$ cat config.mk
export PLATFORM = ihp-sg13g2
export DESIGN_NAME = coletor_slots_flat
export DESIGN_NICKNAME = d
export VERILOG_FILES = /design/src/rtl/coletor_pkg.sv /design/src/rtl/coletor_slots_if.sv /design/src/rtl/codificador_onehot.sv /design/src/rtl/coletor_slots.sv /design/src/flat_wrapper.sv
export SDC_FILE = /design/constraint.sdc
export NUM_CORES = 1
export LEC_CHECK = 0
export ABC_AREA = 1
export BUFFER_PORTS_ARGS = -buffer_cell sg13g2_buf_2
export CAP_MARGIN = 20
export CORE_MARGIN = 20
export CORE_UTILIZATION = 25
export CTS_CLUSTER_SIZE = 7
export DETAILED_ROUTE_END_ITERATION = 7
export PLACE_DENSITY = 0.48
export SKIP_LAST_GASP = 1
export SLEW_MARGIN = 20
export SYNTH_ARGS = -nofsm -noshare
export SYNTH_HDL_FRONTEND = slang
export SYNTH_SLANG_ARGS = --single-unit
$ cat constraint.sdc
create_clock -name CLK -period 1.5 [get_ports CLK]
set_input_delay 0.225 -clock CLK [delete_from_list [all_inputs] [get_ports CLK]]
set_output_delay 0.225 -clock CLK [all_outputs]
set_load 0.02 [all_outputs]
$ cat src/rtl/coletor_pkg.sv
// coletor_pkg: shared definitions for the 4-phase bus slot collector.
//   NSLOTS    - number of time-multiplexed phases / slots
//   IDX_W     - width of an encoded phase index
//   state_t   - collector FSM states
//   is_onehot - true when exactly one strobe bit is set
package coletor_pkg;

    localparam int unsigned NSLOTS = 4;
    localparam int unsigned IDX_W  = 2;

    typedef enum logic {
        SYNC    = 1'b0,
        COLLECT = 1'b1
    } state_t;

    function automatic logic is_onehot(input logic [NSLOTS-1:0] v);
        return $countones(v) == 1;
    endfunction

endpackage

$ cat src/rtl/coletor_slots_if.sv
// coletor_slots_if: multiplexed bus input and published-frame outputs.
//   sel, din                      - phase strobes and shared data (bus side drives)
//   dout, frame_valid, seq_err,
//   onehot_err, stall             - collector results (collector drives)
// Modports: master = bus/consumer side, slave = collector.
interface coletor_slots_if #(
    parameter int unsigned DATA_W = 4
);
    import coletor_pkg::*;

    logic [NSLOTS-1:0]        sel;
    logic [DATA_W-1:0]        din;
    logic [NSLOTS*DATA_W-1:0] dout;
    logic                     frame_valid;
    logic                     seq_err;
    logic                     onehot_err;
    logic                     stall;

    modport master (
        output sel, din,
        input  dout, frame_valid, seq_err, onehot_err, stall
    );

    modport slave (
        input  sel, din,
        output dout, frame_valid, seq_err, onehot_err, stall
    );

endinterface

$ cat src/rtl/codificador_onehot.sv
// codificador_onehot: combinational 4-to-2 encoder for the phase strobes.
//   sel   in  NSLOTS  strobes
//   idx   out IDX_W   index of the set bit (meaningful only when valid)
//   valid out 1       sel is exactly one-hot
module codificador_onehot
    import coletor_pkg::*;
(
    input  logic [NSLOTS-1:0] sel,
    output logic [IDX_W-1:0]  idx,
    output logic              valid
);

    // Priority scan; for illegal inputs idx is a don't-care.
    always_comb begin
        idx   = '0;
        valid = is_onehot(sel);
        for (int unsigned i = 0; i < NSLOTS; i++) begin
            if (sel[i]) begin
                idx = IDX_W'(i);
            end
        end
    end

endmodule

$ cat src/rtl/coletor_slots.sv
// coletor_slots: collects one data word per bus phase into slot registers and
// publishes a coherent 4-slot frame once phases 0..3 arrive in order.
//   CLK, RST_n  - clock, asynchronous active-low reset
//   bus.sel     - one-hot phase strobes; bus.din - shared data word
//   bus.dout    - published frame, slot k at [k*DATA_W +: DATA_W]
//   bus.frame_valid / seq_err / onehot_err - one-cycle registered pulses
//   bus.stall   - level, no phase entry for TIMEOUT cycles
module coletor_slots
    import coletor_pkg::*;
#(
    parameter int unsigned DATA_W  = 4,
    parameter int unsigned TIMEOUT = 16
) (
    input  logic           CLK,
    input  logic           RST_n,
    coletor_slots_if.slave bus
);

    localparam int unsigned CNT_W  = $clog2(TIMEOUT + 1);
    localparam int unsigned FRM_W  = NSLOTS * DATA_W;

    logic [IDX_W-1:0] idx;
    logic             sel_legal;

    codificador_onehot u_enc (
        .sel   (bus.sel),
        .idx   (idx),
        .valid (sel_legal)
    );

    state_t                           state_q, state_d;
    logic [IDX_W-1:0]                 exp_q, exp_d;
    logic [NSLOTS-2:0][DATA_W-1:0]    shadow_q, shadow_d;
    logic [FRM_W-1:0]                 dout_q, dout_d;
    logic [NSLOTS-1:0]                sel_q;
    logic [CNT_W-1:0]                 cnt_q, cnt_d;
    logic                             fv_q, fv_d;
    logic                             seq_q, seq_d;
    logic                             oh_q, oh_d;
    logic                             stall_q, stall_d;
    logic                             changed;
    logic                             entry;

    // State and output registers.
    always_ff @(posedge CLK or negedge RST_n) begin
        if (!RST_n) begin
            state_q  <= SYNC;
            exp_q    <= '0;
            shadow_q <= '0;
            dout_q   <= '0;
            sel_q    <= '0;
            cnt_q    <= '0;
            fv_q     <= 1'b0;
            seq_q    <= 1'b0;
            oh_q     <= 1'b0;
            stall_q  <= 1'b0;
        end else begin
            state_q  <= state_d;
            exp_q    <= exp_d;
            shadow_q <= shadow_d;
            dout_q   <= dout_d;
            sel_q    <= bus.sel;
            cnt_q    <= cnt_d;
            fv_q     <= fv_d;
            seq_q    <= seq_d;
            oh_q     <= oh_d;
            stall_q  <= stall_d;
        end
    end

    // Next-state, capture and flag logic.
    always_comb begin
        state_d  = state_q;
        exp_d    = exp_q;
        shadow_d = shadow_q;
        dout_d   = dout_q;
        fv_d     = 1'b0;
        seq_d    = 1'b0;
        oh_d     = 1'b0;

        // A strobe held across cycles is a single entry.
        changed = (bus.sel != sel_q);
        entry   = sel_legal && changed;

        if (entry) begin
            cnt_d = '0;
        end else if (cnt_q == CNT_W'(TIMEOUT)) begin
            cnt_d = cnt_q;
        end else begin
            cnt_d = cnt_q + CNT_W'(1);
        end
        stall_d = (cnt_d == CNT_W'(TIMEOUT));

        if (!sel_legal) begin
            // Flag only when the illegal value appears, so an idle bus
            // parked at zero reports once rather than every cycle.
            oh_d    = changed;
            state_d = SYNC;
        end else if (entry) begin
            unique case (state_q)
                SYNC: begin
                    if (idx == '0) begin
                        shadow_d[0] = bus.din;
                        exp_d       = IDX_W'(1);
                        state_d     = COLLECT;
                    end
                end
                COLLECT: begin
                    if (idx == exp_q) begin
                        if (idx == IDX_W'(NSLOTS - 1)) begin
                            // Last phase goes straight into the frame.
                            dout_d  = {bus.din, shadow_q};
                            fv_d    = 1'b1;
                            state_d = SYNC;
                        end else begin
                            shadow_d[idx] = bus.din;
                            exp_d         = exp_q + IDX_W'(1);
                        end
                    end else begin
                        seq_d = 1'b1;
                        if (idx == '0) begin
                            shadow_d[0] = bus.din;
                            exp_d       = IDX_W'(1);
                        end else begin
                            state_d = SYNC;
                        end
                    end
                end
                default: state_d = SYNC;
            endcase
        end else if (stall_d) begin
            state_d = SYNC;
        end
    end

    assign bus.dout        = dout_q;
    assign bus.frame_valid = fv_q;
    assign bus.seq_err     = seq_q;
    assign bus.onehot_err  = oh_q;
    assign bus.stall       = stall_q;

endmodule

$ cat src/flat_wrapper.sv
// flat-port wrapper written by rule: the top's interface ports become plain ports
module coletor_slots_flat import coletor_pkg::*;
#(
    parameter int unsigned DATA_W  = 4,
    parameter int unsigned TIMEOUT = 16
)
  (CLK, RST_n, bus_sel, bus_din, bus_dout, bus_frame_valid, bus_seq_err, bus_onehot_err, bus_stall);
  coletor_slots_if #(.DATA_W(DATA_W)) bus_i ();
  input  logic CLK;
  input  logic RST_n;
  input wire logic [$bits(bus_i.sel)-1:0] bus_sel;
  input wire logic [$bits(bus_i.din)-1:0] bus_din;
  output wire logic [$bits(bus_i.dout)-1:0] bus_dout;
  output wire logic [$bits(bus_i.frame_valid)-1:0] bus_frame_valid;
  output wire logic [$bits(bus_i.seq_err)-1:0] bus_seq_err;
  output wire logic [$bits(bus_i.onehot_err)-1:0] bus_onehot_err;
  output wire logic [$bits(bus_i.stall)-1:0] bus_stall;
  assign bus_i.sel = bus_sel;
  assign bus_i.din = bus_din;
  assign bus_dout = bus_i.dout;
  assign bus_frame_valid = bus_i.frame_valid;
  assign bus_seq_err = bus_i.seq_err;
  assign bus_onehot_err = bus_i.onehot_err;
  assign bus_stall = bus_i.stall;
  coletor_slots #(.DATA_W(DATA_W), .TIMEOUT(TIMEOUT)) u_core (.CLK(CLK), .RST_n(RST_n), .bus(bus_i));
endmodule
==> results of run 1 <==
-- report_power, final --
part / switching, mW / total [mW] / internal (mW)
combinational: 0.151 / 0.262 / 0.111
clock: 0.274 / 0.503 / 0.229
sequential: 0.0508 / 1.74 / 1.69
total: 0.476 / 2.50 / 2.02
-- worst paths after layout --
check,startpoint,endpoint,slack (ps)
max,u_core.exp_q[0],u_core.bus.dout[15],300
min,bus_sel[0],u_core.sel_q[0],110
max reg2reg,u_core.exp_q[0],u_core.bus.dout[15],300
min reg2reg,u_core.shadow_q[5],u_core.bus.dout[5],290
max in group asynchronous,RST_n,u_core.bus.dout[8],890
min in group asynchronous,RST_n,u_core.bus.dout[12],190
-- cell type report --
cell class	instances	area, um^2	area share
clock inverter	4	21.8	0.00534
multi-input combinational	123	1140	0.278
inverter	34	189	0.0463
timing repair buffer	44	446	0.109
clock buffer	9	131	0.0320
sequential	44	2160	0.528
-- registers in the layout, indices dropped and copies added, names as in the netlist --
signal                  flops
u_core.bus.stall            1
u_core.bus.seq_err          1
u_core.bus.frame_valid      1
u_core.exp_q                2
u_core.sel_q                4
u_core.cnt_q                5
u_core.state_q              1
u_core.shadow_q            12
u_core.bus.onehot_err       1
u_core.bus.dout            16
-- logic make-up after synthesis --
logic type / share of synthesized area
compound gates: 0.0826
xor+xnor: 0.0449
buf+inv: 0.0750
flops: 0.606
simple gates: 0.192
-- metal layers --
layer | up-vias | share of wire | track usage | wire (um)
Metal5 | - | 0 | 0 | 0
Metal4 | 0 | 0.0018 | 0 | 10
Metal3 | 4 | 0.45 | 0.0525 | 2560
Metal2 | 589 | 0.54 | 0.0787 | 3070
Metal1 | 772 | - | - | -
-- layout by cell type, fill, tap and decap left out, types with 8 or more instances in the layout --
master    instances
dfrbpq_1         44
inv_1            36
nand2_1          34
o21ai_1          31
buf_2            30
nand2_2          15
nor2_1           13
buf_4            10
buf_1             9
xnor2_1           8
==> results.cfg, run 1 <==
[synth]
syn_nets = 215
synthMostInstantiatedCell = dfrbpq_1
yosysSeqAreaShare = 0.606
netlist_top_cells_count = dfrbpq_1, nand2_1, inv_1, o21ai_1, nand2_2
synth_warnings = 1
synth.avg_cell_area_um2 = 17.4
yosysTopAreaCellShare = 0.606
synthFlopType = dfrbpq_1
synth.cell_area_mm2 = 0.00356
syn_inst = 205
yosys.area.top_type = dfrbpq_1
synth_seq_cells = 44
synth_area_leaders = dfrbpq_1, o21ai_1, nand2_1, inv_1, nand2_2
ys_types = 20

[drt]
dr.pass1.iters = 4
drtIter0Drc = 23
drc_errors = 0
routed_wl_mm = 5.64
vias_per_cell = 5.29
ant_nets = 0
wl_per_cell_um = 21.8
vias = 1365

[clocking]
clockBufferDepth = 2
post-cts-setup-buffers = 0
cts_tree = done
hold_buffers = 0
cts_resized = 0
clk_root_buffer_cell = buf_4
htree_levels = 3
insertion_delay_ps = 240
clkTransAtPathRegs_ps = 50
clock_sinks = 44
cts_buffers = 9

[setup_path]
endpoint_kind = flop
crit_family = simple AND/OR/NAND/NOR gates
crit_required_ps = 1610
crit_chain = inv_1 -> nor2_1 -> nor2_1 -> nand2_1 -> nor2b_1 -> nand2_2 -> nor2_2 -> buf_8 -> buf_4 -> nand2_2 -> o21ai_1
reg2regPathDepth = 11
path_class = flop to flop
worst-path-max-fanout = 6
cp_num_buf_inv = 3
cpPeakStageDelay_ps = 210
slowest_stage = dfrbpq_1
arrival_ps = 1310
setup.worst_path.start_class = flop
cp.depth = 11

[floorplanning]
initial_core_util = 0.264
tap-cell-count = 0
die_w_um = 159
rows = 30
ios = 30
core_area_mm2 = 0.0135
fp.dieH_um = 159
dieArea_mm2 = 0.0254

[placed_design]
port_buffers = 29
dpl.cell_count = 245
hpwl_mm = 4.24
gp_congestion = 0.489
place_ws_ps = 114
placed_area_mm2 = 0.00393

[pwr]
leakagePower_nw = 601
ir_drop_mv = 9.07
p_per_area_mw_per_mm2 = 613
finalPower_mw = 2.50

[sta]
fin_skew_ps = 8.54
slew_violations = 0
finalSetupTns_ps = 0
rsz0062_at_grt = false
finalSetupViolations = 0
slew_headroom = 0.880
finalHoldViolCount = 0
layout_setup_ws_ps = 300
fin_crit_ps = 1200
tightestPinTransition_ps = 301
drv_fanout = 0
fin_crit_sh = 0.800
fmaxAchievable_mhz = 833
whs_ps = 110

[global_routing]
grt_max_degree = 9
grt_pass1_wl_mm = 8.91
antenna_found_initial = 0
grt.total_usage = 0.0321
gr-total-overflow = 0
first_global_vias = 1414

[cells_and_area]
syn2layout_area_growth_pct = 14.6
fin_cells = 258
insertedDiodeCount = 0
post-route-util = 0.302
n_fill_cell = 929
design_area_mm2 = 0.00408
drive_gt1_frac = 0.256
nNetsFinal = 266

[run_status]
status = complete, no violations

[worst_hold_path]
whs_path_depth = 1
worstHoldPathType = input port to flop

[job]
maxCapViolations = 0
(Power assumes the default switching activity.)
==> inputs of run 2 (changes only) <==
--- a/config.mk
+++ b/config.mk
@@ -5,7 +5,7 @@
 export SDC_FILE = /design/constraint.sdc
 export NUM_CORES = 1
 export LEC_CHECK = 0
-export ABC_AREA = 1
+export ABC_AREA = 0
 export BUFFER_PORTS_ARGS = -buffer_cell sg13g2_buf_2
 export CAP_MARGIN = 20
 export CORE_MARGIN = 20
==> constraint.sdc (replaced) <==
create_clock -name CLK -period 1.2 [get_ports CLK]
set_input_delay 0.18 -clock CLK [delete_from_list [all_inputs] [get_ports CLK]]
set_output_delay 0.18 -clock CLK [all_outputs]
set_load 0.02 [all_outputs]
==> run 2 against run 1 <==
  * Critical path depth is 5 lower
  * Via count fell by 17%
  * Count of clock-buffer cells in the layout is the same
  * Setup slack worse by 160 ps
  * Clock power increased by 22%
  * Synthesized cell count fell by 32%
  * Global-route usage decreased by 0.073 points
  * Hold slack got worse by 43 ps
  * Combinational power fell by 22%
  * Routed wire length fell by 4.3%
  * Core utilization decreased by 0.96 points
  * Critical endpoint is now u_core.cnt_q[0]
  * Largest cell class unchanged
==> results.cfg, run 2 <==
[placed_design]
port_buffers = 29
placed_area_mm2 = 0.00375
hpwl_mm = 4.09
dpl.cell_count = 183
gp_congestion = 0.466

[global_routing]
antenna_found_initial = 0
grt_pass1_wl_mm = 8.31
first_global_vias = 1267
grt.total_usage = 0.0313
grt_max_degree = 9
gr-total-overflow = 0

[synth]
yosys.area.top_type = dfrbpq_1
yosysSeqAreaShare = 0.622
syn_inst = 140
yosysTopAreaCellShare = 0.622
netlist_top_cells_count = dfrbpq_1, mux2_1, nor2_1, xor2_1, nand3_1
synth.cell_area_mm2 = 0.00347
synthMostInstantiatedCell = dfrbpq_1
syn_nets = 150
synthFlopType = dfrbpq_1
synth_warnings = 1
synth_area_leaders = dfrbpq_1, mux2_1, buf_16, xor2_1, nor2_1
synth_seq_cells = 44
synth.avg_cell_area_um2 = 24.8
ys_types = 28

[floorplanning]
dieArea_mm2 = 0.0249
tap-cell-count = 0
ios = 30
fp.dieH_um = 158
core_area_mm2 = 0.0133
initial_core_util = 0.260
die_w_um = 158
rows = 30

[pwr]
ir_drop_mv = 8.50
p_per_area_mw_per_mm2 = 775
leakagePower_nw = 605

[sta]
slew_headroom = 0.911
finalSetupViolations = 0
drv_fanout = 0
slew_violations = 0
fmaxAchievable_mhz = 942
rsz0062_at_grt = false
finalHoldViolCount = 0
fin_skew_ps = 4.37
finalSetupTns_ps = 0
whs_ps = 66.9
fin_crit_ps = 1060
tightestPinTransition_ps = 222
fin_crit_sh = 0.885

[cells_and_area]
insertedDiodeCount = 0
n_fill_cell = 895
layout.area.seq_mm2 = 0.00216
drive_gt1_frac = 0.235
fin_cells = 196
largest_register_ffs = 16
nNetsFinal = 204
multi_input_area_mm2 = 0.00112
mostFrequentLayoutCells = dfrbpq_1, buf_2, mux2_1
syn2layout_area_growth_pct = 12.5
final_common_cell = dfrbpq_1
design_area_mm2 = 0.00390

[setup_path]
endpoint_kind = flop
reg2regPathDepth = 6
crit_start = u_core.sel_q[2]
setup.worst_path.start_class = flop
timing.rr.end = u_core.cnt_q[0]
regToRegSetupSlack_ps = 140
r2r-start = u_core.sel_q[2]
path_class = flop to flop
crit_required_ps = 1300
arrival_ps = 1160
worst-path-max-fanout = 6

[clocking]
htree_levels = 3
clkTransAtPathRegs_ps = 50
cts_tree = done
clk_root_buffer_cell = buf_4
clockBufferDepth = 2
hold_buffers = 0
cts_buffers = 9
cts_resized = 0
insertion_delay_ps = 230
post-cts-setup-buffers = 0
clock_sinks = 44

[drt]
wl_per_cell_um = 27.5
routed_wl_mm = 5.40
dr.pass1.iters = 2
drtIter0Drc = 23
drc_errors = 0
vias = 1135
vias_per_cell = 5.79
ant_nets = 0

[worst_hold_path]
whs_path_depth = 1
min_to = u_core.sel_q[0]
worstHoldPathType = input port to flop
min_from = bus_sel[0]

[job]
maxCapViolations = 0

[run_status]
status = complete, no violations
[run 2: cell count changes after synthesis, sizes merged, moves of 3 or more]
cell | previous run | this run
buf | 4 | 7
a21oi | 0 | 4
xor2 | 3 | 6
mux2 | 0 | 28
inv | 34 | 3
nor4 | 0 | 3
xnor2 | 8 | 4
o21ai | 31 | 1
and4 | 0 | 3
nor2 | 17 | 11
nand2 | 49 | 6
[run 2: logic make-up (layout without fill, tap and decap cells)]
group | after synthesis | count (layout) | share of synthesized area
flops | 44 | 44 | 0.622
simple gates | 40 | 40 | 0.110
mux | 28 | 28 | 0.147
xor+xnor | 10 | 10 | 0.0419
buf+inv | 10 | 66 | 0.0555
compound gates | 8 | 8 | 0.0246
[run 2: per-layer routing]
layer / routed length [um] / vias up / share of wire / GRT usage
Metal1: - / 632 / - / -
Metal2: 2850 / 499 / 0.53 / 0.0747
Metal3: 2530 / 4 / 0.47 / 0.0530
Metal4: 10 / 0 / 0.0019 / 0
Metal5: 0 / - / 0 / 0
[run 2: area by class of cell]
type / instances / area share
Clock inverter: 4 / 0.00558
Sequential cell: 44 / 0.553
Timing Repair Buffer: 50 / 0.117
Clock buffer: 9 / 0.0335
Multi-Input combinational cell: 86 / 0.287
Inverter: 3 / 0.00419
[run 2: worst max path at each step]
stage                               end  slack [ps]  depth (start not counted)
CTS                     u_core.cnt_q[0]         130                          6
detailed placement  u_core.shadow_q[11]         -20                          6
floorplan           u_core.shadow_q[10]          60                          7
global route            u_core.cnt_q[0]          70                          6
global placement    u_core.shadow_q[10]          -4                          6
finish                  u_core.cnt_q[0]         140                          6
[run 2: critical path, stage by stage (launching register included)]
cell      delay, ps
dfrbpq_1        180
xor2_1          100
nor4_2          170
a21oi_2          90
buf_1           140
buf_1           150
nor3_1          100
[run 2: power breakdown]
| part | switching [mW] | internal [mW] | total (mW) |
|---|---|---|---|
| Clock | 0.326 | 0.286 | 0.612 |
| Sequential | 0.0701 | 2.14 | 2.21 |
| Combinational | 0.0990 | 0.105 | 0.204 |
| Total | 0.495 | 2.53 | 3.02 |
[run 2: metrics by stage]
| step | setup WS, ps | power, mW | utilization |
|---|---|---|---|
| detailed placement | -16.8 | 2.44 | 0.281 |
| CTS | 128 | 3.05 | 0.293 |
| finish | 138 | 3.02 | 0.293 |
| floorplan | 57.1 | 2.36 | - |
| global route | 67.8 | 3.13 | 0.293 |
| global placement | -4.40 | 2.44 | 0.281 |
